The PDK used here is ASAP7 with modified .lib files: the timing, capacitance and power values were changed, while the .lef, .gds and wire RC files are unchanged. All results below are for the modified .lib, and differ from what the original PDK gives.

===== config.mk =====
export PLATFORM = asap7
export DESIGN_NAME = lcd_text_driver_flat
export DESIGN_NICKNAME = d
export VERILOG_FILES = /design/src/rtl/lcd_text_driver_if.sv /design/src/rtl/lcd_text_driver.sv /design/src/flat_wrapper.sv
export SDC_FILE = /design/constraint.sdc
export NUM_CORES = 1
export LEC_CHECK = 0
export BC_NLDM_LIB_FILES = /design/modified/asap7sc7p5t_AO_RVT_FF_nldm_211120.lib /design/modified/asap7sc7p5t_INVBUF_RVT_FF_nldm_220122.lib /design/modified/asap7sc7p5t_OA_RVT_FF_nldm_211120.lib /design/modified/asap7sc7p5t_SIMPLE_RVT_FF_nldm_211120.lib /design/modified/asap7sc7p5t_SEQ_RVT_FF_nldm_220123.lib
export BUFFER_PORTS_ARGS = -buffer_cell BUFx4_ASAP7_75t_R
export CORE_MARGIN = 0.5
export CORE_UTILIZATION = 35
export CORNER = BC
export CTS_CLUSTER_DIAMETER = 20
export DETAILED_ROUTE_END_ITERATION = 8
export PLACE_DENSITY = 0.56
export SYNTH_ARGS = -nofsm -noshare
export SYNTH_HDL_FRONTEND = slang
export SYNTH_SLANG_ARGS = --single-unit

===== constraint.sdc =====
# times in ps, capacitances in fF
create_clock -name CLK -period 440 [get_ports CLK]
set_input_delay 88 -clock CLK [delete_from_list [all_inputs] [get_ports CLK]]
set_output_delay 88 -clock CLK [all_outputs]
set_load 2 [all_outputs]

===== src/rtl/lcd_text_driver_if.sv =====
// Character write port between the control logic and the LCD text driver.
// The control logic owns position/char/strobes; the driver reports busy.
interface lcd_text_driver_if;
  logic       lcd_row;
  logic [3:0] lcd_col;
  logic [7:0] lcd_char;
  logic       lcd_we;
  logic       lcd_update;
  logic       lcd_busy;

  modport master (
    output lcd_row, lcd_col, lcd_char, lcd_we, lcd_update,
    input  lcd_busy
  );

  modport slave (
    input  lcd_row, lcd_col, lcd_char, lcd_we, lcd_update,
    output lcd_busy
  );
endinterface


===== src/rtl/lcd_text_driver.sv =====
// 2x16 character buffer streamed to an HD44780-style panel over a 4-bit
// write-only bus; runs the panel power-up init sequence after reset.
module lcd_text_driver #(
  parameter int E_PULSE   = 16,
  parameter int CMD_WAIT  = 3000,
  parameter int CLR_WAIT  = 110000,
  parameter int INIT_WAIT = 1000000
) (
  input  logic             CLK,
  input  logic             RST,
  lcd_text_driver_if.slave host,
  output logic [3:0]       LCD_DB,
  output logic             LCD_E,
  output logic             LCD_RS,
  output logic             LCD_RW
);

  localparam int MAX_A = (E_PULSE > CMD_WAIT) ? E_PULSE : CMD_WAIT;
  localparam int MAX_B = (CLR_WAIT > INIT_WAIT) ? CLR_WAIT : INIT_WAIT;
  localparam int MAX_W = (MAX_A > MAX_B) ? MAX_A : MAX_B;
  localparam int CW    = $clog2(MAX_W + 1);

  typedef enum logic [2:0] {INIT_DLY, INIT_NIB, INIT_CMD, IDLE, REFRESH} state_t;
  typedef enum logic [1:0] {PH_SETUP, PH_HIGH, PH_LOW, PH_WAIT} phase_t;

  state_t        state;
  phase_t        phase;
  logic [CW-1:0] cnt;
  // Refresh walks bytes 0..33, so the index needs six bits rather than five.
  logic [5:0]    idx;
  logic [7:0]    cur_byte;
  logic          low_nib;
  logic          single_nib;
  logic          long_wait;
  logic          pending;
  logic          busy;
  logic [7:0]    buffer [32];

  logic [5:0]    nxt_idx;
  logic [4:0]    rd_addr;
  logic [7:0]    rd_char;
  logic          wait_done;
  logic          finishing;
  logic          restart;
  logic          launch;
  logic [7:0]    nxt_val;
  logic          nxt_rs;
  logic          nxt_single;

  function automatic logic [7:0] init_byte(input logic [1:0] i);
    case (i)
      2'd0:    init_byte = 8'h28;
      2'd1:    init_byte = 8'h0C;
      2'd2:    init_byte = 8'h06;
      default: init_byte = 8'h01;
    endcase
  endfunction

  always_ff @(posedge CLK) begin
    if (host.lcd_we)
      buffer[{host.lcd_row, host.lcd_col}] <= host.lcd_char;
  end

  // Chooses the next unit to put on the bus and whether it starts this edge.
  // A write landing on the same edge as a char fetch is forwarded.
  always_comb begin
    nxt_idx    = idx + 6'd1;
    rd_addr    = nxt_idx[4:0] - ((nxt_idx < 6'd17) ? 5'd1 : 5'd2);
    rd_char    = buffer[rd_addr];
    if (host.lcd_we && ({host.lcd_row, host.lcd_col} == rd_addr))
      rd_char = host.lcd_char;
    wait_done  = long_wait ? (cnt == CW'(CLR_WAIT - 1)) : (cnt == CW'(CMD_WAIT - 1));
    finishing  = ((state == INIT_CMD) && (idx == 6'd3)) ||
                 ((state == REFRESH)  && (idx == 6'd33));
    restart    = pending || host.lcd_update;
    nxt_val    = 8'h80;
    nxt_rs     = 1'b0;
    nxt_single = 1'b0;
    launch     = 1'b0;
    case (state)
      INIT_DLY: begin
        nxt_val    = 8'h30;
        nxt_single = 1'b1;
        launch     = (cnt == CW'(INIT_WAIT - 1));
      end
      INIT_NIB: begin
        if (idx == 6'd3) begin
          nxt_val = 8'h28;
        end else begin
          nxt_single = 1'b1;
          nxt_val    = (idx == 6'd2) ? 8'h20 : 8'h30;
        end
      end
      INIT_CMD: begin
        if (!finishing)
          nxt_val = init_byte(idx[1:0] + 2'd1);
      end
      REFRESH: begin
        if (!finishing) begin
          if (nxt_idx == 6'd17) begin
            nxt_val = 8'hC0;
          end else begin
            nxt_val = rd_char;
            nxt_rs  = 1'b1;
          end
        end
      end
      IDLE: launch = host.lcd_update;
      default: ;
    endcase
    if ((state == INIT_NIB || state == INIT_CMD || state == REFRESH) &&
        (phase == PH_WAIT) && wait_done && (!finishing || restart))
      launch = 1'b1;
  end

  always_ff @(posedge CLK) begin
    if (RST) begin
      state      <= INIT_DLY;
      phase      <= PH_SETUP;
      cnt        <= '0;
      idx        <= '0;
      cur_byte   <= '0;
      low_nib    <= 1'b0;
      single_nib <= 1'b0;
      long_wait  <= 1'b0;
      pending    <= 1'b0;
      busy       <= 1'b1;
      LCD_E      <= 1'b0;
      LCD_RS     <= 1'b0;
      LCD_DB     <= '0;
    end else begin
      if (host.lcd_update && (state != IDLE))
        pending <= 1'b1;
      case (state)
        INIT_DLY: begin
          if (launch) begin
            state <= INIT_NIB;
            idx   <= '0;
          end else begin
            cnt <= cnt + CW'(1);
          end
        end
        IDLE: begin
          if (host.lcd_update) begin
            state <= REFRESH;
            idx   <= '0;
            busy  <= 1'b1;
          end
        end
        default: begin
          case (phase)
            PH_SETUP: begin
              phase <= PH_HIGH;
              LCD_E <= 1'b1;
              cnt   <= '0;
            end
            PH_HIGH: begin
              if (cnt == CW'(E_PULSE - 1)) begin
                phase <= PH_LOW;
                LCD_E <= 1'b0;
                cnt   <= '0;
              end else begin
                cnt <= cnt + CW'(1);
              end
            end
            PH_LOW: begin
              if (cnt == CW'(E_PULSE - 1)) begin
                cnt <= '0;
                if (!single_nib && !low_nib) begin
                  low_nib <= 1'b1;
                  phase   <= PH_SETUP;
                  LCD_DB  <= cur_byte[3:0];
                end else begin
                  phase <= PH_WAIT;
                end
              end else begin
                cnt <= cnt + CW'(1);
              end
            end
            PH_WAIT: begin
              if (wait_done) begin
                if (finishing) begin
                  if (restart) begin
                    pending <= 1'b0;
                    state   <= REFRESH;
                    idx     <= '0;
                  end else begin
                    state <= IDLE;
                    busy  <= 1'b0;
                  end
                end else if ((state == INIT_NIB) && (idx == 6'd3)) begin
                  state <= INIT_CMD;
                  idx   <= '0;
                end else begin
                  idx <= nxt_idx;
                end
              end else begin
                cnt <= cnt + CW'(1);
              end
            end
            default: ;
          endcase
        end
      endcase
      // Starting a unit overrides whatever the phase logic scheduled.
      if (launch) begin
        phase      <= PH_SETUP;
        cnt        <= '0;
        low_nib    <= 1'b0;
        single_nib <= nxt_single;
        cur_byte   <= nxt_val;
        long_wait  <= nxt_single || (!nxt_rs && (nxt_val == 8'h01));
        LCD_DB     <= nxt_val[7:4];
        LCD_RS     <= nxt_rs;
        LCD_E      <= 1'b0;
      end
    end
  end

  assign host.lcd_busy = busy;
  assign LCD_RW        = 1'b0;

endmodule


===== src/flat_wrapper.sv =====
// flat-port wrapper written by rule: the top's interface ports become plain ports
module lcd_text_driver_flat 
#(
  parameter int E_PULSE   = 16,
  parameter int CMD_WAIT  = 3000,
  parameter int CLR_WAIT  = 110000,
  parameter int INIT_WAIT = 1000000
)
  (CLK, RST, LCD_DB, LCD_E, LCD_RS, LCD_RW, host_lcd_row, host_lcd_col, host_lcd_char, host_lcd_we, host_lcd_update, host_lcd_busy);
  lcd_text_driver_if host_i ();
  input  logic CLK;
  input  logic RST;
  output logic [3:0] LCD_DB;
  output logic LCD_E;
  output logic LCD_RS;
  output logic LCD_RW;
  input wire logic [$bits(host_i.lcd_row)-1:0] host_lcd_row;
  input wire logic [$bits(host_i.lcd_col)-1:0] host_lcd_col;
  input wire logic [$bits(host_i.lcd_char)-1:0] host_lcd_char;
  input wire logic [$bits(host_i.lcd_we)-1:0] host_lcd_we;
  input wire logic [$bits(host_i.lcd_update)-1:0] host_lcd_update;
  output wire logic [$bits(host_i.lcd_busy)-1:0] host_lcd_busy;
  assign host_i.lcd_row = host_lcd_row;
  assign host_i.lcd_col = host_lcd_col;
  assign host_i.lcd_char = host_lcd_char;
  assign host_i.lcd_we = host_lcd_we;
  assign host_i.lcd_update = host_lcd_update;
  assign host_lcd_busy = host_i.lcd_busy;
  lcd_text_driver #(.E_PULSE(E_PULSE), .CMD_WAIT(CMD_WAIT), .CLR_WAIT(CLR_WAIT), .INIT_WAIT(INIT_WAIT)) u_core (.CLK(CLK), .RST(RST), .host(host_i), .LCD_DB(LCD_DB), .LCD_E(LCD_E), .LCD_RS(LCD_RS), .LCD_RW(LCD_RW));
endmodule

===== asap7_excerpts/config.mk =====
# From asap7/config.mk (excerpt)
# The design's config.mk overrides what is set with ?=.
export DONT_USE_CELLS          = *x1p*_ASAP7* *xp*_ASAP7*
export DONT_USE_CELLS          += SDF* ICG*
export MIN_ROUTING_LAYER       ?= M2
export MIN_CLK_ROUTING_LAYER   ?= M4
export MAX_ROUTING_LAYER       ?= M7

===== asap7_excerpts/tech.lef =====
# From asap7/lef/asap7_tech_1x_201209.lef (excerpt)
LAYER M1
  TYPE ROUTING ;
  DIRECTION VERTICAL ;
  PITCH 0.036 ;
  WIDTH 0.018 ;
END M1
LAYER M2
  TYPE ROUTING ;
  DIRECTION HORIZONTAL ;
  WIDTH 0.018 ;
  PITCH 0.045 0.036 ;
END M2
LAYER M3
  TYPE ROUTING ;
  DIRECTION VERTICAL ;
  PITCH 0.036 ;
  WIDTH 0.018 ;
END M3
LAYER M4
  TYPE ROUTING ;
  DIRECTION HORIZONTAL ;
  PITCH 0.048 ;
  WIDTH 0.024 ;
END M4
LAYER M5
  TYPE ROUTING ;
  DIRECTION VERTICAL ;
  PITCH 0.048 ;
  WIDTH 0.024 ;
END M5
LAYER M6
  TYPE ROUTING ;
  DIRECTION HORIZONTAL ;
  PITCH 0.064 ;
  WIDTH 0.032 ;
END M6
LAYER M7
  TYPE ROUTING ;
  DIRECTION VERTICAL ;
  PITCH 0.064 ;
  WIDTH 0.032 ;
  TYPE ROUTING ;
  DIRECTION VERTICAL ;
END M7
# From asap7/lef/asap7sc7p5t_28_R_1x_220121a.lef (excerpt)
SITE asap7sc7p5t
  CLASS CORE ;
  SIZE 0.054 BY 0.270 ;
END asap7sc7p5t

===== asap7_excerpts/setRC.tcl =====
# From asap7/setRC.tcl (excerpt)
# kohm/um and fF/um, for estimates until the routed wires are extracted.
set_layer_rc -layer M2 -resistance 4.62311E-02 -capacitance 1.84542E-01
set_layer_rc -layer M3 -resistance 3.63251E-02 -capacitance 1.53955E-01
set_layer_rc -layer M4 -resistance 2.03083E-02 -capacitance 1.89434E-01
set_layer_rc -layer M5 -resistance 1.93005E-02 -capacitance 1.71593E-01
set_layer_rc -layer M6 -resistance 1.18619E-02 -capacitance 1.76146E-01
set_layer_rc -layer M7 -resistance 1.25311E-02 -capacitance 1.47030E-01
set_wire_rc -signal -resistance 3.23151E-02 -capacitance 1.73323E-01
set_wire_rc -clock -resistance 5.13971E-02 -capacitance 1.44549E-01

===== asap7_excerpts/modified/cells.lib =====
/* Modified .lib (not the original ASAP7 values) */
/* Excerpt of the modified library that the flow read. Cells: for some kinds of gate, the type with
   the most instances after synthesis of run 1. It also covers part of the worst setup path after
   layout of run 1. Some of that path's arcs have their delay table, with only the index points near
   the path's slews and loads. Of an arc's conditions, only those that set its delay on the path are
   kept. Further tables are examples, with their first few index points only. All files have the
   units and conditions of the first. Everything else is left out. */
/* /design/modified/asap7sc7p5t_AO_RVT_FF_nldm_211120.lib (modified) */
library (asap7sc7p5t_AO_RVT_FF_nldm_211120) {
  delay_model : table_lookup;
  capacitive_load_unit (1,ff);
  leakage_power_unit : "1pW";
  time_unit : "1ps";
  voltage_unit : "1V";
  nom_voltage : 0.77;
  lu_table_template (delay_template_7x7_x1) {
    variable_1 : input_net_transition;
    variable_2 : total_output_net_capacitance;
  }
  cell (AO21x1_ASAP7_75t_R) {
    area : 0.08748;
    leakage_power () {
      value : 127.123;
    }
    pin (Y) {
      direction : output;
      function : "(A1 * A2) + (B)";
      max_capacitance : 46.08;
      timing () {
        related_pin : "B";
        timing_sense : positive_unate;
        timing_type : combinational;
        when : "(!A1 * A2)";
        cell_fall (delay_template_7x7_x1) {
          index_1 ("40, 80");
          index_2 ("5.76, 11.52, 23.04");
          values ( \
            "42.5253, 59.103, 91.8662", \
            "48.9159, 65.5483, 98.4433" \
          );
        }
      }
    }
    pin (A1) {
      direction : input;
      capacitance : 0.502206;
    }
    pin (A2) {
      direction : input;
      capacitance : 0.51368;
    }
    pin (B) {
      direction : input;
      capacitance : 0.513915;
    }
  }
}
/* /design/modified/asap7sc7p5t_INVBUF_RVT_FF_nldm_220122.lib (modified) */
library (asap7sc7p5t_INVBUF_RVT_FF_nldm_211120) {
  lu_table_template (delay_template_7x7_x1) {
    variable_1 : input_net_transition;
    variable_2 : total_output_net_capacitance;
  }
  cell (BUFx2_ASAP7_75t_R) {
    area : 0.0729;
    leakage_power () {
      value : 62.6246;
    }
    pin (Y) {
      direction : output;
      function : "A";
      max_capacitance : 92.16;
    }
    pin (A) {
      direction : input;
      capacitance : 0.652057;
    }
  }
  cell (BUFx6f_ASAP7_75t_R) {
    area : 0.1458;
    pin (Y) {
      direction : output;
      function : "A";
      max_capacitance : 184.32;
      timing () {
        related_pin : "A";
        timing_sense : positive_unate;
        timing_type : combinational;
        cell_fall (delay_template_7x7_x1) {
          index_1 ("20, 40, 80");
          index_2 ("5.76, 11.52, 23.04");
          values ( \
            "14.6486, 16.844, 20.772", \
            "18.2979, 20.5951, 24.6078", \
            "23.436, 25.9065, 30.0596" \
          );
        }
      }
    }
    pin (A) {
      direction : input;
      capacitance : 1.50647;
    }
  }
  cell (INVx1_ASAP7_75t_R) {
    area : 0.04374;
    leakage_power () {
      value : 34.8993;
    }
    pin (Y) {
      direction : output;
      function : "!A";
      max_capacitance : 46.08;
      timing () {
        related_pin : "A";
        timing_sense : negative_unate;
        timing_type : combinational;
        cell_rise (delay_template_7x7_x1) {
          index_1 ("5, 10, 20");
          index_2 ("0.72, 1.44, 2.88");
          values ( \
            "6.94988, 9.59248, 14.7671", \
            "8.92764, 11.8428, 16.9941", \
            "11.7266, 15.5987, 21.7003" \
          );
        }
      }
    }
    pin (A) {
      direction : input;
      capacitance : 0.574321;
    }
  }
}
/* /design/modified/asap7sc7p5t_OA_RVT_FF_nldm_211120.lib (modified) */
library (asap7sc7p5t_OA_RVT_FF_nldm_211120) {
  lu_table_template (delay_template_7x7_x1) {
    variable_1 : input_net_transition;
    variable_2 : total_output_net_capacitance;
  }
  power_lut_template (power_template_7x7_x1) {
    variable_1 : input_transition_time;
    variable_2 : total_output_net_capacitance;
  }
  cell (OA21x2_ASAP7_75t_R) {
    area : 0.10206;
    leakage_power () {
      value : 145.623;
    }
    pin (Y) {
      direction : output;
      function : "(A1 * B) + (A2 * B)";
      max_capacitance : 92.16;
      internal_power () {
        related_pin : "B";
        when : "(!A1 * A2)";
        rise_power (power_template_7x7_x1) {
          index_1 ("5, 10, 20");
          index_2 ("1.44, 2.88, 5.76");
          values ( \
            "0.205623, 0.215139, 0.225743", \
            "0.200036, 0.20892, 0.220087", \
            "0.195532, 0.201889, 0.205805" \
          );
        }
      }
    }
    pin (A1) {
      direction : input;
      capacitance : 0.612173;
    }
    pin (A2) {
      direction : input;
      capacitance : 0.642005;
    }
    pin (B) {
      direction : input;
      capacitance : 0.629958;
    }
  }
  cell (OA33x2_ASAP7_75t_R) {
    area : 0.1458;
    pin (Y) {
      direction : output;
      function : "(A1 * B1) + (A1 * B2) + (A1 * B3) + (A2 * B1) + (A2 * B2) + (A2 * B3) + (A3 * B1) + (A3 * B2) + (A3 * B3)";
      max_capacitance : 92.16;
      timing () {
        related_pin : "A1";
        timing_sense : positive_unate;
        timing_type : combinational;
        when : "(!A2 * !A3 * B1 * B2 * B3)";
        cell_fall (delay_template_7x7_x1) {
          index_1 ("20, 40, 80, 160");
          index_2 ("1.44, 2.88");
          values ( \
            "37.5239, 41.0838", \
            "41.2904, 44.8724", \
            "47.4563, 51.1299", \
            "57.6378, 61.5522" \
          );
        }
      }
    }
    pin (A1) {
      direction : input;
      capacitance : 0.572746;
    }
    pin (A2) {
      direction : input;
      capacitance : 0.543913;
    }
    pin (A3) {
      direction : input;
      capacitance : 0.607407;
    }
    pin (B1) {
      direction : input;
      capacitance : 0.606709;
    }
    pin (B2) {
      direction : input;
      capacitance : 0.587478;
    }
    pin (B3) {
      direction : input;
      capacitance : 0.642395;
    }
  }
}
/* /design/modified/asap7sc7p5t_SIMPLE_RVT_FF_nldm_211120.lib (modified) */
library (asap7sc7p5t_SIMPLE_RVT_FF_nldm_250407) {
  lu_table_template (delay_template_7x7) {
    variable_1 : input_net_transition;
    variable_2 : total_output_net_capacitance;
  }
  power_lut_template (power_template_7x7) {
    variable_1 : input_transition_time;
    variable_2 : total_output_net_capacitance;
  }
  cell (AND2x2_ASAP7_75t_R) {
    area : 0.08748;
    cell_leakage_power : 129.773;
    leakage_power () {
      value : 129.773;
    }
    pin (Y) {
      direction : output;
      function : "(A * B)";
      max_capacitance : 92.16;
    }
    pin (A) {
      direction : input;
      capacitance : 0.480698;
    }
    pin (B) {
      direction : input;
      capacitance : 0.490459;
    }
  }
  cell (AND3x1_ASAP7_75t_R) {
    area : 0.08748;
    pin (Y) {
      direction : output;
      function : "(A * B * C)";
      max_capacitance : 46.08;
      timing () {
        related_pin : "A";
        timing_sense : positive_unate;
        timing_type : combinational;
        cell_fall (delay_template_7x7) {
          index_1 ("10, 20");
          index_2 ("0.72, 1.44, 2.88");
          values ( \
            "10.3249, 11.9918, 15.0413", \
            "12.4207, 14.1484, 17.2498" \
          );
        }
      }
    }
    pin (A) {
      direction : input;
      capacitance : 0.555324;
    }
    pin (B) {
      direction : input;
      capacitance : 0.52058;
    }
    pin (C) {
      direction : input;
      capacitance : 0.548604;
    }
  }
  cell (MAJx2_ASAP7_75t_R) {
    area : 0.13122;
    cell_leakage_power : 129.735;
    leakage_power () {
      value : 129.735;
    }
    pin (Y) {
      direction : output;
      function : "(A * B) + (A * C) + (B * C)";
      max_capacitance : 92.16;
      timing () {
        related_pin : "A";
        timing_sense : positive_unate;
        timing_type : combinational;
        cell_rise (delay_template_7x7) {
          index_1 ("5, 10");
          index_2 ("1.44, 2.88, 5.76");
          values ( \
            "22.7743, 26.2978, 32.3254", \
            "24.7536, 28.2717, 34.2846" \
          );
        }
      }
    }
    pin (A) {
      direction : input;
      capacitance : 0.633685;
    }
    pin (B) {
      direction : input;
      capacitance : 1.20067;
    }
    pin (C) {
      direction : input;
      capacitance : 1.03398;
    }
  }
  cell (NAND2x1_ASAP7_75t_R) {
    area : 0.08748;
    cell_leakage_power : 109.534;
    leakage_power () {
      value : 109.534;
    }
    pin (Y) {
      direction : output;
      function : "(!A) + (!B)";
      max_capacitance : 46.08;
      timing () {
        related_pin : "A";
        timing_sense : negative_unate;
        timing_type : combinational;
        cell_rise (delay_template_7x7) {
          index_1 ("5, 10");
          index_2 ("0.72, 1.44");
          values ( \
            "6.5917, 8.29362", \
            "7.98488, 9.69697" \
          );
        }
      }
      internal_power () {
        related_pin : "B";
        rise_power (power_template_7x7) {
          index_1 ("5, 10, 20");
          index_2 ("0.72, 1.44, 2.88");
          values ( \
            "0.266762, 0.291657, 0.314435", \
            "0.243302, 0.264902, 0.290024", \
            "0.235009, 0.24793, 0.265265" \
          );
        }
      }
    }
    pin (A) {
      direction : input;
      capacitance : 1.02503;
    }
    pin (B) {
      direction : input;
      capacitance : 1.02652;
    }
  }
  cell (NOR2x1_ASAP7_75t_R) {
    area : 0.08748;
    cell_leakage_power : 44.9554;
    leakage_power () {
      value : 44.9554;
    }
    pin (Y) {
      direction : output;
      function : "(!A * !B)";
      max_capacitance : 46.08;
      timing () {
        related_pin : "A";
        timing_sense : negative_unate;
        timing_type : combinational;
        cell_rise (delay_template_7x7) {
          index_1 ("5, 10");
          index_2 ("0.72, 1.44, 2.88");
          values ( \
            "7.82545, 10.0042, 14.2655", \
            "9.23107, 11.4793, 15.762" \
          );
        }
      }
    }
    pin (A) {
      direction : input;
      capacitance : 1.03497;
    }
    pin (B) {
      direction : input;
      capacitance : 1.04898;
    }
  }
  cell (OR3x1_ASAP7_75t_R) {
    area : 0.08748;
    cell_leakage_power : 52.4208;
    leakage_power () {
      value : 52.4208;
    }
    pin (Y) {
      direction : output;
      function : "(A) + (B) + (C)";
      max_capacitance : 46.08;
    }
    pin (A) {
      direction : input;
      capacitance : 0.588326;
    }
    pin (B) {
      direction : input;
      capacitance : 0.551868;
    }
    pin (C) {
      direction : input;
      capacitance : 0.581641;
    }
  }
  cell (OR4x1_ASAP7_75t_R) {
    area : 0.10206;
    pin (Y) {
      direction : output;
      function : "(A) + (B) + (C) + (D)";
      max_capacitance : 46.08;
      timing () {
        related_pin : "A";
        timing_sense : positive_unate;
        timing_type : combinational;
        cell_fall (delay_template_7x7) {
          index_1 ("40, 80, 160");
          index_2 ("0.72, 1.44");
          values ( \
            "37.6107, 41.2883", \
            "46.6929, 50.3413", \
            "60.7421, 64.5799" \
          );
        }
      }
    }
    pin (A) {
      direction : input;
      capacitance : 0.591237;
    }
    pin (B) {
      direction : input;
      capacitance : 0.552281;
    }
    pin (C) {
      direction : input;
      capacitance : 0.551101;
    }
    pin (D) {
      direction : input;
      capacitance : 0.567399;
    }
  }
  cell (TIELOx1_ASAP7_75t_R) {
    area : 0.04374;
    cell_leakage_power : 1.9621;
    leakage_power () {
      value : 1.9621;
    }
    pin (L) {
      direction : output;
      function : "0";
    }
  }
  cell (XNOR2x2_ASAP7_75t_R) {
    area : 0.16038;
    cell_leakage_power : 149.734;
    leakage_power () {
      value : 149.734;
    }
    pin (Y) {
      direction : output;
      function : "(A * B) + (!A * !B)";
      max_capacitance : 92.16;
      timing () {
        related_pin : "A";
        timing_sense : non_unate;
        timing_type : combinational;
        cell_rise (delay_template_7x7) {
          index_1 ("5, 10, 20");
          index_2 ("1.44, 2.88, 5.76");
          values ( \
            "18.6618, 20.7024, 24.3662", \
            "19.7016, 21.7472, 25.4072", \
            "21.5216, 23.5645, 27.234" \
          );
        }
      }
    }
    pin (A) {
      direction : input;
      capacitance : 0.887437;
    }
    pin (B) {
      direction : input;
      capacitance : 0.831759;
    }
  }
}
/* /design/modified/asap7sc7p5t_SEQ_RVT_FF_nldm_220123.lib (modified) */
library (asap7sc7p5t_SEQ_RVT_FF_nldm_220123) {
  lu_table_template (delay_template_7x7) {
    variable_1 : input_net_transition;
    variable_2 : total_output_net_capacitance;
  }
  power_lut_template (passive_power_template_7x1) {
    variable_1 : input_transition_time;
  }
  cell (DFFHQNx1_ASAP7_75t_R) {
    area : 0.2916;
    leakage_power () {
      value : 165.768;
    }
    pin (QN) {
      direction : output;
      function : "IQN";
      max_capacitance : 46.08;
      timing () {
        related_pin : "CLK";
        timing_sense : non_unate;
        timing_type : rising_edge;
        cell_fall (delay_template_7x7) {
          index_1 ("5, 10, 20");
          index_2 ("5.76, 11.52, 23.04");
          values ( \
            "42.8617, 55.4226, 78.5914", \
            "44.1609, 56.7094, 79.892", \
            "46.4668, 59.041, 82.1989" \
          );
        }
      }
    }
    pin (CLK) {
      direction : input;
      capacitance : 0.589871;
      internal_power () {
        when : "(!D * !QN)";
        fall_power (passive_power_template_7x1) {
          index_1 ("5, 10");
          values ( \
            "0.459861, 0.456149" \
          );
        }
      }
    }
    pin (D) {
      direction : input;
      capacitance : 0.702125;
    }
    ff (IQN,IQNN) {
      clocked_on : "CLK";
      next_state : "!D";
    }
  }
}

Results with the modified .lib:
The excerpt's cells in the synthesized netlist of run 1
{"cell_type": "DFFHQNx1", "n": 302, "total_area_um2": 88.063}
{"cell_type": "NAND2x1", "n": 223, "total_area_um2": 19.508}
{"cell_type": "AO21x1", "n": 195, "total_area_um2": 17.059}
{"cell_type": "OA21x2", "n": 191, "total_area_um2": 19.493}
{"cell_type": "AND2x2", "n": 127, "total_area_um2": 11.110}
{"cell_type": "BUFx2", "n": 123, "total_area_um2": 8.967}
{"cell_type": "NOR2x1", "n": 111, "total_area_um2": 9.710}
{"cell_type": "AND3x1", "n": 86, "total_area_um2": 7.523}
{"cell_type": "INVx1", "n": 56, "total_area_um2": 2.449}
{"cell_type": "OR3x1", "n": 36, "total_area_um2": 3.149}
{"cell_type": "OR4x1", "n": 20, "total_area_um2": 2.041}
{"cell_type": "XNOR2x2", "n": 12, "total_area_um2": 1.925}
{"cell_type": "BUFx6f", "n": 5, "total_area_um2": 0.729}
{"cell_type": "OA33x2", "n": 4, "total_area_um2": 0.583}
{"cell_type": "MAJx2", "n": 1, "total_area_um2": 0.131}
{"cell_type": "TIELOx1", "n": 1, "total_area_um2": 0.044}
{"cell_type": "other types (32)", "n": 229, "total_area_um2": 30.020}
{"cell_type": "total", "n": 1722, "total_area_um2": 222.505}

Cell delays on the worst setup path of the routed design of run 1
Extracted parasitics: loads include the wires, and delays are computed at the effective capacitance, not at the whole load.
{"block": "layout_launch", "path_type": "flip-flop to flip-flop", "launch_clk_at_ps": 54.9}
{"cell_type": "DFFHQNx1", "arc": "CLK to QN", "edges": "rise to fall", "wire_delay_in_ps": 0.0, "input_slew_ps": 14.2, "load_fF": 12.41, "arc_delay_ps": 58.4, "out_arrival_ps": 113.2}
{"cell_type": "OR4x1", "arc": "A to Y", "edges": "fall to fall", "wire_delay_in_ps": 2.3, "input_slew_ps": 62.9, "load_fF": 0.96, "arc_delay_ps": 44.0, "out_arrival_ps": 159.6}
{"cell_type": "BUFx3", "arc": "A to Y", "edges": "fall to fall", "wire_delay_in_ps": 0.1, "input_slew_ps": 14.9, "load_fF": 9.86, "arc_delay_ps": 17.3, "out_arrival_ps": 176.9}
{"cell_type": "AO22x2", "arc": "B1 to Y", "edges": "fall to fall", "wire_delay_in_ps": 2.8, "input_slew_ps": 19.6, "load_fF": 17.39, "arc_delay_ps": 51.0, "out_arrival_ps": 230.7}
{"cell_type": "BUFx6f", "arc": "A to Y", "edges": "fall to fall", "wire_delay_in_ps": 6.3, "input_slew_ps": 66.9, "load_fF": 22.23, "arc_delay_ps": 23.6, "out_arrival_ps": 260.5}
{"cell_type": "AO21x1", "arc": "B to Y", "edges": "fall to fall", "wire_delay_in_ps": 11.7, "input_slew_ps": 41.9, "load_fF": 6.92, "arc_delay_ps": 45.6, "out_arrival_ps": 317.8}
{"cell_type": "OA33x2", "arc": "A1 to Y", "edges": "fall to fall", "wire_delay_in_ps": 1.3, "input_slew_ps": 48.5, "load_fF": 0.87, "arc_delay_ps": 41.2, "out_arrival_ps": 360.3}
{"cell_type": "AND3x1", "arc": "A to Y", "edges": "fall to fall", "wire_delay_in_ps": 0.1, "input_slew_ps": 12.8, "load_fF": 0.67, "arc_delay_ps": 10.8, "out_arrival_ps": 371.2}
{"cell_type": "OR5x1", "arc": "E to Y", "edges": "fall to fall", "wire_delay_in_ps": 0.1, "input_slew_ps": 5.2, "load_fF": 0.91, "arc_delay_ps": 40.1, "out_arrival_ps": 411.4}
{"cell_type": "AOI221x1", "arc": "B1 to Y", "edges": "fall to rise", "wire_delay_in_ps": 0.0, "input_slew_ps": 15.8, "load_fF": 0.84, "arc_delay_ps": 15.1, "out_arrival_ps": 426.5}
{"block": "layout_path_end", "t_arrival_ps": 426.6, "required_ps": 482.6, "path_slack_ps": 56.1}

Results with the modified .lib:
==> results of run 1 <==
## final cells by class
cell class | instances | area (µm²)
clock buffers | 20 | 5.686
clock inverters | 9 | 1.720
fillers | 2912 | 401.6
inverters | 57 | 2.508
multi-input cells | 1224 | 121.3
flip-flops and latches | 302 | 88.06
well taps | 233 | 6.794
tie cells | 1 | 0.04374
repair buffers | 39 | 4.097
## power by group
part | switching [W] | internal [W]
Sequential | 0.000126 | 0.000848
Clock | 0.000429 | 0.000363
Combinational | 0.000192 | 0.000325
Total | 0.000746 | 0.00154
## path summary, 6_finish.rpt
kind | start | end
max | u_core.idx[1]$_SDFFE_PP0P_ | u_core.cur_byte[2]$_SDFFE_PP0P_
min reg2reg | u_core.buffer[5][4]$_DFFE_PP_ | u_core.buffer[5][4]$_DFFE_PP_
max reg2reg | u_core.idx[1]$_SDFFE_PP0P_ | u_core.cur_byte[2]$_SDFFE_PP0P_
min | u_core.buffer[5][4]$_DFFE_PP_ | u_core.buffer[5][4]$_DFFE_PP_
## stage by stage
| step | cell area, µm² | power [W] | util [%] |
|---|---|---|---|
| after floorplan | 222.5 | 0.001449 | - |
| after global placement | 222.8 | 0.001505 | 35.26 |
| after detailed placement | 222.8 | 0.001506 | 35.26 |
| after CTS | 230.2 | 0.002289 | 36.44 |
| after global routing | 230.2 | 0.002353 | 36.44 |
| final | 230.2 | 0.002282 | 36.44 |
## state kept, by name, summed over array words and instances (netlist names)
signal	cells
u_core.cnt	20
u_core.long_wait	1
u_core.state	3
u_core.host.lcd_busy	1
u_core.pending	1
u_core.LCD_E	1
u_core.LCD_DB	4
u_core.single_nib	1
u_core.cur_byte	4
u_core.low_nib	1
u_core.phase	2
u_core.idx	6
u_core.LCD_RS	1
u_core.buffer	256
## cells in the mapped netlist (3+ instances only)
| master | count |
|---|---|
| DFFHQNx1 | 302 |
| NAND2x1 | 223 |
| AO21x1 | 195 |
| OA21x2 | 191 |
| AND2x2 | 127 |
| BUFx2 | 123 |
| NOR2x1 | 111 |
| AND3x1 | 86 |
| INVx1 | 56 |
| OA211x2 | 44 |
| OR3x1 | 36 |
| AO221x1 | 32 |
| AND4x1 | 22 |
| OR4x1 | 20 |
| AOI21x1 | 17 |
| OAI21x1 | 15 |
| AOI221x1 | 12 |
| XNOR2x2 | 12 |
| AND5x1 | 9 |
| BUFx3 | 9 |
| AO22x1 | 8 |
| OR2x2 | 7 |
| OR5x1 | 7 |
| AOI211x1 | 6 |
| NOR3x1 | 6 |
| BUFx6f | 5 |
| AO32x1 | 4 |
| OA222x2 | 4 |
| OA33x2 | 4 |
| NAND3x1 | 3 |
| OA31x2 | 3 |
## worst max-delay path: cells and delay by family (launching register included)
| family | cells | cell delay (ps) |
|---|---|---|
| flip-flops | 1 | 58 |
| AND/OR/NAND/NOR | 3 | 95 |
| buffers and inverters | 2 | 41 |
| AO/OA/AOI/OAI | 4 | 153 |
## cell families (layout without fill, tap and decap cells)
| family | count (synthesis) | after routing | share of synthesized area, % |
|---|---|---|---|
| flops | 302 | 302 | 39.58 |
| buf+inv | 195 | 125 | 5.891 |
| simple gates | 663 | 663 | 26.96 |
| fa+ha+maj | 1 | 1 | 0.05897 |
| compound gates | 545 | 545 | 26.41 |
| other cells | 1 | 1 | 0.01966 |
| xor+xnor | 15 | 15 | 1.088 |
## metal layers
metal  share of wire (%)  wire, µm
M2                    43      2382
M3                    47      2593
M4                   8.9       490
M5                   1.2        66
M6                     0         0
M7                     0         0
==> qor.yml, run 1 <==
run_status:
  status: "completed"
timing:
  slew_viol_final: 0
  hold_viol_final: 0
  worst_slew_pin_slew_ps: 132.2
  rsz0062_at_grt: "false"
  period_share_pct: 87.26
  setup_tns_ps: 0
  setup_violations: 0
  layout_min_cycle_time_ps: 383.9
  setup_slack_ps: 56.06
  skew_ps: 7.341
  whs_ps: 32.71
  max_freq_ghz: 2.605
  slew_headroom_pct: 58.70
worst_setup_path:
  critPathRequiredTime_ps: 483
  worstPathArrival_ps: 427
  crit_fanout: 26
  r2r_cells: 9
  cp_slowest_cell: "DFFHQNx1"
  crit_path_max_incr_delay_ps: 58
  crit_path_end_kind: "flop"
  path_cells: "OR4x1, BUFx3, AO22x2, BUFx6f, AO21x1, OA33x2, AND3x1, OR5x1, AOI221x1"
  critical_path_class: "flop to flop"
  r2r_setup_slack_ps: 56
  startpoint_type: "flop"
synthesis:
  synthDominantCellAreaShare_pct: 39.58
  syn_nets: 1739
  netlist_top_cells_area: "DFFHQNx1 (40%), NAND2x1 (8.8%), OA21x2 (8.8%)"
  syn_inst: 1722
  synth_cell_types: 48
  syn_area_um2: 222.5
  synthArstFlopShare_pct: 0
  synthFlopType: "DFFHQNx1"
  synth_area_per_cell_um2: 0.1292
  ys_warn_count: 1
  synth_seq_cells: 302
  synth.largest_area_cell: "DFFHQNx1"
  ys_seq_area_share_pct: 39.58
clock_tree:
  cts_tree: "done"
  cts_sinks: 302
  ctsHoldBuffers: 0
  post_cts_resized: 0
  cts_setup_buffers: 0
  clk_pin_slew_ps: 14
  cts-root-buf: "BUFx8"
  cts.path.max_buffers: 3
  htree_levels: 1
  cts_buffers: 17
  insertion_delay_ps: 57
global_route:
  grt-ovfl-total: 0
  grt_pass1_vias: 13420
  globalRouteTotalUtil_pct: 9.613
  use_m4_pct: 1.953
  grtUsagem3_pct: 18.93
  use_m2_pct: 24.75
  top_usage_layer: "M2"
  grt_max_degree: 75
  grt_pass1_wl_mm: 8.170
final_layout:
  stdcell_count: 1885
  syn_to_final_growth_pct: 3.473
  fin_nets: 1659
  final_layout_size_suffix_gt1_share_pct: 28.93
  final_cell_mix: "DFFHQNx1 (302), NAND2x1 (223), AO21x1 (194)"
  n_antenna_cell: 0
  final_common_cell: "DFFHQNx1"
detailed_routing:
  ant_nets: 0
  drt_iter0_drc: 336
  drtPass1Iterations: 4
  drc: 0
  wirelength_mm: 5.533
  post_drt_wl_per_cell_um: 2.935
  vias_per_cell: 8.295
  via_count: 15640
die:
  dieArea_um2: 687.1
  core_region_area_um2: 631.9
  die_h_um: 26.21
  io_pins: 25
  start_util_pct: 35.21
  std_cell_rows: 93
  fp.dieW_um: 26.21
worst_hold_path:
  whs_path_depth: 1
  hp-class: "flop to flop"
placed_design:
  post-place-ws_ps: 72.29
  gp_congestion: 0.5822
  dp_cells: 1856
  port_buffers: 23
  dp_hpwl_mm: 3.562
flow_run:
  maxCapViolations: 0
power:
  power_density_mw_per_mm2: 9914
  ir_drop_v: 0.003131
  p_leak_nw: 177.1
Note: power is estimated with default switching activity, not from simulation.
==> run 2: changes to the inputs <==
--- a/config.mk
+++ b/config.mk
@@ -7,12 +7,13 @@
 export LEC_CHECK = 0
 export BC_NLDM_LIB_FILES = /design/modified/asap7sc7p5t_AO_RVT_FF_nldm_211120.lib /design/modified/asap7sc7p5t_INVBUF_RVT_FF_nldm_220122.lib /design/modified/asap7sc7p5t_OA_RVT_FF_nldm_211120.lib /design/modified/asap7sc7p5t_SIMPLE_RVT_FF_nldm_211120.lib /design/modified/asap7sc7p5t_SEQ_RVT_FF_nldm_220123.lib
 export BUFFER_PORTS_ARGS = -buffer_cell BUFx4_ASAP7_75t_R
+export CAP_MARGIN = 15
 export CORE_MARGIN = 0.5
 export CORE_UTILIZATION = 35
 export CORNER = BC
 export CTS_CLUSTER_DIAMETER = 20
 export DETAILED_ROUTE_END_ITERATION = 8
-export PLACE_DENSITY = 0.56
+export PLACE_DENSITY_LB_ADDON = 0.1
 export SYNTH_ARGS = -nofsm -noshare
 export SYNTH_HDL_FRONTEND = slang
 export SYNTH_SLANG_ARGS = --single-unit
Results with the modified .lib:
==> qor.yml, run 2 (synthesis results as in run 1) <==
run_status:
  status: "completed"
final_layout:
  stdcell_count: 1888  # +0.16%
  reg_top3: "u_core.buffer: 256 flops, u_core.cnt: 20 flops, u_core.idx: 6 flops"
  final_layout_size_suffix_gt1_share_pct: 29.00  # +0.068 points
  final_cell_mix: "DFFHQNx1 (302), NAND2x1 (223), AO21x1 (194)"
  fin_nets: 1662  # +0.18%
  syn_to_final_growth_pct: 3.283
  final_common_cell: "DFFHQNx1"
  finish.utilization_pct: 36.37  # -0.067 points
  largest_register_ff_count: 256  # unchanged
  n_antenna_cell: 0  # unchanged
  final.fill_count: 2965  # +1.8%
  largest-register: "u_core.buffer"
  multi_input_area_um2: 121.3  # unchanged
  register_area_um2: 88.06  # unchanged
die:
  dieArea_um2: 687.1  # unchanged
  std_cell_rows: 93  # unchanged
  die_h_um: 26.21  # unchanged
  core_region_area_um2: 631.9  # unchanged
  fp.dieW_um: 26.21  # unchanged
  start_util_pct: 35.21  # unchanged
  io_pins: 25  # unchanged
detailed_routing:
  drt_iter0_drc: 391  # +16%
  drtPass1Iterations: 4  # unchanged
  vias_per_cell: 8.171  # -1.5%
  drc: 0  # unchanged
  wirelength_mm: 5.771  # +4.3%
  post_drt_wl_per_cell_um: 3.057  # +4.1%
  via_count: 15430  # -1.3%
  ant_nets: 0  # unchanged
clock_tree:
  cts_tree: "done"
  insertion_delay_ps: 57  # about the same
  cts_sinks: 302  # unchanged
  htree_levels: 1  # unchanged
  post_cts_resized: 0  # unchanged
  cts_buffers: 17  # unchanged
  cts-root-buf: "BUFx8"
  clk_pin_slew_ps: 13  # about the same
  ctsHoldBuffers: 0  # unchanged
  cts.path.max_buffers: 3  # unchanged
  cts_setup_buffers: 0  # unchanged
worst_setup_path:
  cp_slowest_cell: "DFFHQNx1"
  crit_top_cell: "OR4x1"
  path_cells: "OR4x1, BUFx3, AO22x2, BUFx6f, AND2x2, AO221x1, OA211x2, OA21x2, OR4x1, OAI21x1"
  crit_path_end_kind: "flop"
  cp_num_buf_inv: 2  # unchanged
  startpoint_type: "flop"
  path_delay_family: "compound AO/OA/AOI/OAI gates"
  worstPathArrival_ps: 434  # +8 ps
  critical_path_class: "flop to flop"
  critPathRequiredTime_ps: 487  # +4 ps
  crit_path_max_incr_delay_ps: 59  # about the same
  crit_fanout: 71  # +170%
global_route:
  globalRouteTotalUtil_pct: 9.945  # +0.33 points
  grt_max_degree: 72  # -4.0%
  grt_pass1_vias: 13030  # -2.9%
  grt-ovfl-total: 0  # unchanged
  grt_pass1_wl_mm: 8.337  # +2.0%
timing:
  slew_headroom_pct: 58.80  # +0.10 points
  whs_ps: 32.67  # -0.03400 ps
  skew_ps: 5.997  # -1.344 ps
  layout_min_cycle_time_ps: 387.8  # +3.831 ps
  rsz0062_at_grt: "false"
  period_share_pct: 88.13  # +0.87 points
  setup_violations: 0  # unchanged
  hold_viol_final: 0  # unchanged
  max_freq_ghz: 2.579  # -0.99%
  setup_tns_ps: 0  # unchanged
  slew_viol_final: 0  # unchanged
  worst_slew_pin_slew_ps: 131.8  # -0.3275 ps
placed_design:
  dp_cells: 1859  # +0.16%
  gp_congestion: 0.5658  # -2.8%
  dp_hpwl_mm: 3.744  # +5.1%
  port_buffers: 23  # unchanged
power:
  p_leak_nw: 176.5  # -0.35%
  power_density_mw_per_mm2: 9801  # -1.1%
  power_w: 0.002252  # -1.3%
  ir_drop_v: 0.003064  # -2.1%
worst_hold_path:
  hp-class: "flop to flop"
flow_run:
  maxCapViolations: 0  # unchanged
==> run 2: cell count changes in the layout (fill, tap and decap cells not counted) <==
cell / delta
CKINVDCx6p67: -1
BUFx24: -1
CKINVDCx5p33: +1
INVx3: +2
INVx1: +1
BUFx6f: -4
INVx4: -2
BUFx3: +7
==> run 2: through the flow <==
step | worst slack (ps) | instance area [µm²]
after detailed placement | 83.72 | 222.9
after global placement | 83.01 | 222.9
after global routing | 54.67 | 229.8
final | 52.23 | 229.8
after CTS | 81.78 | 229.8
after floorplan | 153.9 | 222.5
==> run 2: path summary, 6_finish.rpt <==
| check | from | end | slack, ps | cells past startpoint |
|---|---|---|---|---|
| min reg2reg | u_core.buffer[5][4]$_DFFE_PP_ | u_core.buffer[5][4]$_DFFE_PP_ | 33 | 1 |
| max reg2reg | u_core.idx[1]$_SDFFE_PP0P_ | u_core.LCD_DB[0]$_SDFFE_PP0P_ | 52 | 10 |
| min | u_core.buffer[5][4]$_DFFE_PP_ | u_core.buffer[5][4]$_DFFE_PP_ | 33 | 1 |
| max | u_core.idx[1]$_SDFFE_PP0P_ | u_core.LCD_DB[0]$_SDFFE_PP0P_ | 52 | 10 |
==> run 2: layer usage <==
metal,global-route usage [%],wire length [µm],up-vias
M3,19.12,2656,636
M2,26.95,2723,8910
M5,1.000,56,2
M4,1.363,335,48
M7,0,0,-
M6,0,0,0
M1,-,-,5830
==> run 2: where the power goes <==
group	internal (W)	switching (W)	leakage [nW]	total, W
sequential	0.000848	0.000125	48.3	0.000973
clock	0.000334	0.000426	4.53	0.000760
combinational	0.000326	0.000194	124	0.000520
total	0.00151	0.000745	177	0.00225
==> run 2: area by class of cell <==
type	instances	area share, %
timing repair buffer	42	1.795
inverter	57	1.091
tap	233	2.956
tie	1	0.01903
multi-input combinational	1224	52.79
sequential	302	38.32
clock inverter	10	0.7423
clock buffer	19	2.284
==> run 2: worst reg2reg max path, delay by kind of cell, from the launching register on <==
kind / cells / stage delay [ps]
buffers and inverters: 2 / 35
AOI/OAI and AO/OA: 5 / 125
and+or+nand+nor: 3 / 160
DFF: 1 / 59
==> run 3: changes to the inputs <==
--- a/config.mk
+++ b/config.mk
@@ -5,6 +5,7 @@
 export SDC_FILE = /design/constraint.sdc
 export NUM_CORES = 1
 export LEC_CHECK = 0
+export ABC_AREA = 1
 export BC_NLDM_LIB_FILES = /design/modified/asap7sc7p5t_AO_RVT_FF_nldm_211120.lib /design/modified/asap7sc7p5t_INVBUF_RVT_FF_nldm_220122.lib /design/modified/asap7sc7p5t_OA_RVT_FF_nldm_211120.lib /design/modified/asap7sc7p5t_SIMPLE_RVT_FF_nldm_211120.lib /design/modified/asap7sc7p5t_SEQ_RVT_FF_nldm_220123.lib
 export BUFFER_PORTS_ARGS = -buffer_cell BUFx4_ASAP7_75t_R
 export CAP_MARGIN = 15
Results with the modified .lib:
==> qor.yml, run 3 <==
global_route:
  grt_pass1_vias: 14280  # +9.6%
  globalRouteTotalUtil_pct: 8.786  # -1.2 points
  grt_max_degree: 48  # -33%
  grt_pass1_wl_mm: 8.489  # +1.8%
  grt-ovfl-total: 0  # unchanged
power:
  power_density_mw_per_mm2: 9008  # -8.1%
  p_seq_share_pct: 40.5  # -2.7 points
  switching_share_pct: 33.82  # +0.76 points
  p_clk_share_pct: 36.8  # +3.1 points
  ir_drop_v: 0.004870  # +59%
  intPower_w: 0.001544  # +2.4%
  comb_power_share_pct: 22.7  # -0.4 points
  p_switching_w: 0.0007889  # +5.9%
  p_leak_nw: 215.8  # +22%
synthesis:
  synth_xor_area_share_pct: 0.9676  # -0.12 points
  ys_seq_area_share_pct: 35.21  # -4.4 points
  synth_common_cells: "NAND2x1 (379), DFFHQNx1 (302), NAND3x1 (253)"
  synthArstFlopShare_pct: 0  # unchanged
  synthFlopType: "DFFHQNx1"
  synth_comb_area_leader: "simple AND/OR/NAND/NOR gates"
  synth_seq_cells: 302  # unchanged
  synthDominantCellAreaShare_pct: 35.21  # -4.4 points
  ys_warn_count: 1  # unchanged
  synthAdderAreaFrac_pct: 0  # -0.059 points
  syn_inst: 1944  # +13%
  syn_nets: 1961  # +13%
  synth.largest_area_cell: "DFFHQNx1"
  syn_area_um2: 250.1  # +12%
  synth_area_per_cell_um2: 0.1287  # -0.43%
  netlist_top_cells_area: "DFFHQNx1 (35%), NAND3x1 (16%), NAND2x1 (13%)"
  yosysMostFrequentCell: "NAND2x1"
  synth-simple-area-share_pct: 40.45  # +13 points
  synth_compound_area_share_pct: 16.33  # -10 points
  synth_cell_types: 36  # -25%
clock_tree:
  cts-root-buf: "BUFx8"
  cts_buffers: 18  # +1
  cts_setup_buffers: 0  # unchanged
  htree_levels: 1  # unchanged
  ctsHoldBuffers: 0  # unchanged
  insertion_delay_ps: 59  # about the same
  clk_pin_slew_ps: 13  # about the same
  post_cts_resized: 0  # unchanged
  cts_sinks: 302  # unchanged
  cts_tree: "done"
  cts.path.max_buffers: 3  # unchanged
placed_design:
  port_buffers: 23  # unchanged
  gp_congestion: 0.5598  # -1.1%
  dp_hpwl_mm: 3.605  # -3.7%
  dp_cells: 2091  # +12%
final_layout:
  syn_to_final_growth_pct: 3.532
  stdcell_count: 2122  # +12%
  final_common_cell: "NAND2x1"
  n_antenna_cell: 0  # unchanged
  final_layout_size_suffix_gt1_share_pct: 19.30  # -9.7 points
  final_cell_mix: "NAND2x1 (377), DFFHQNx1 (302), NAND3x1 (253)"
  reg_top3: "u_core.buffer: 256 flops, u_core.cnt: 20 flops, u_core.idx: 6 flops"
  final.fill_count: 3381  # +14%
  largest_register_ff_count: 256  # unchanged
  fin_nets: 1882  # +13%
  largest-register: "u_core.buffer"
timing:
  whs_ps: 32.64  # -0.03870 ps
  layout_min_cycle_time_ps: 370.2  # -17.57 ps
  slew_viol_final: 0  # unchanged
  rsz0062_at_grt: "false"
  setup_tns_ps: 0  # unchanged
  period_share_pct: 84.14  # -4.0 points
  setup_violations: 0  # unchanged
  hold_viol_final: 0  # unchanged
  slew_headroom_pct: 57.68  # -1.1 points
  worst_slew_pin_slew_ps: 135.4  # +3.576 ps
  skew_ps: 7.714  # +1.717 ps
  max_freq_ghz: 2.701  # +4.7%
run_status:
  status: "completed"
detailed_routing:
  post_drt_wl_per_cell_um: 2.676  # -12%
  drc: 0  # unchanged
  via_count: 16060  # +4.1%
  drt_iter0_drc: 338  # -14%
  vias_per_cell: 7.567  # -7.4%
  ant_nets: 0  # unchanged
  wirelength_mm: 5.678  # -1.6%
  drtPass1Iterations: 4  # unchanged
worst_hold_path:
  hp-class: "flop to flop"
  whs_path_depth: 1  # unchanged
worst_setup_path:
  startpoint_type: "flop"
  r2r_setup_slack_ps: 70  # +18 ps
  crit_end: "u_core.cur_byte[2]$_SDFFE_PP0P_"
  r2r_cells: 16  # +6
  reg2reg_from: "u_core.idx[0]$_SDFFE_PP0P_"
  cp_slowest_cell: "DFFHQNx1"
  worstSetupStartpoint: "u_core.idx[0]$_SDFFE_PP0P_"
  r2r-end: "u_core.cur_byte[2]$_SDFFE_PP0P_"
  critPathRequiredTime_ps: 483  # -3 ps
  crit_path_max_incr_delay_ps: 54  # -4 ps
  crit_top_cell: "NAND2x1"
  crit_fanout: 25  # -65%
  critical_path_class: "flop to flop"
  path_cells: "NOR2x2, NAND3x1, NAND2x2, NAND2x1, NAND2x2, NAND2x2, XOR2x2, AND3x1, NAND3x1, NOR2x2, INVx5, NAND2x1, NAND2x1, NAND2x1, NAND2x1, AOI21x1"
  worstPathArrival_ps: 413  # -21 ps
  crit_path_end_kind: "flop"
die:
  io_pins: 25  # unchanged
  std_cell_rows: 98  # +5.4%
  die_h_um: 27.73  # +5.8%
  start_util_pct: 35.44  # +0.22 points
  dieArea_um2: 769.1  # +12%
  core_region_area_um2: 705.8  # +12%
  fp.dieW_um: 27.73  # +5.8%
flow_run:
  maxCapViolations: 0  # unchanged
run 3: cell types whose count changed after synthesis, moves of 71 or more:
cell	change
AO21x1	-84
AND3x1	+78
NOR2x1	-71
NAND3x1	+250
INVx1	+86
NAND2x1	+156
run 3: worst max-delay path, delay by kind of cell (launching register included):
family,cells,cell delay (ps)
xor+xnor,1,33
compound gates,1,12
buf+inv,1,19
flops,1,54
simple gates,13,228
run 3: kinds of logic (layout without fill, tap and decap cells):
kind of cell | after synthesis | count (layout)
xor+xnor | 15 | 15
other cells | 1 | 1
simple gates | 936 | 936
compound gates | 394 | 394
flops | 302 | 302
buf+inv | 296 | 228
run 3: power by group through the flow:
stage	registers, W	logic, W	clock network (W)
CTS	0.000946	0.000530	0.000876
global route	0.000953	0.000556	0.000904
global placement	0.000966	0.000524	0
finish	0.000944	0.000529	0.000859
detailed placement	0.000965	0.000526	0
floorplan	0.000955	0.000483	0
run 3: metrics by stage:
step	area [µm²]	power, W	utilization (%)	worst slack [ps]
2_1_floorplan	250.1	0.001438	-	162.5
3_3_place_gp	251.5	0.001490	35.63	80.75
3_5_place_dp	251.5	0.001491	35.63	75.24
4_1_cts	259.0	0.002353	36.69	69.87
5_1_grt	259.0	0.002413	36.69	52.24
6_report	259.0	0.002333	36.69	69.80
run 3: layer usage:
metal  GRT usage, %  wire [µm]
M2            23.83       2669
M4            1.369        337
M3            16.78       2608
M5           0.8507         62
M7                0          0
M6                0          0
run 3: final cells by class:
cell class                 count  area, µm²  share of cell area [%]
tap                          246      7.173                   2.770
inverter                     147      6.561                   2.534
clock buffer                  25      6.998                   2.703
multi-input combinational   1345      144.6                   55.82
tie                            1    0.04374                 0.01689
timing repair buffer          50      5.118                   1.976
sequential                   302      88.06                   34.01
clock inverter                 6     0.4374                  0.1689
run 3: worst min-delay path by stage:
stage,start,to
finish,u_core.low_nib$_SDFFE_PP0P_,u_core.low_nib$_SDFFE_PP0P_
global route,u_core.low_nib$_SDFFE_PP0P_,u_core.low_nib$_SDFFE_PP0P_
CTS,u_core.low_nib$_SDFFE_PP0P_,u_core.low_nib$_SDFFE_PP0P_
detailed placement,u_core.low_nib$_SDFFE_PP0P_,u_core.low_nib$_SDFFE_PP0P_
global placement,u_core.low_nib$_SDFFE_PP0P_,u_core.low_nib$_SDFFE_PP0P_
floorplan,u_core.low_nib$_SDFFE_PP0P_,u_core.low_nib$_SDFFE_PP0P_
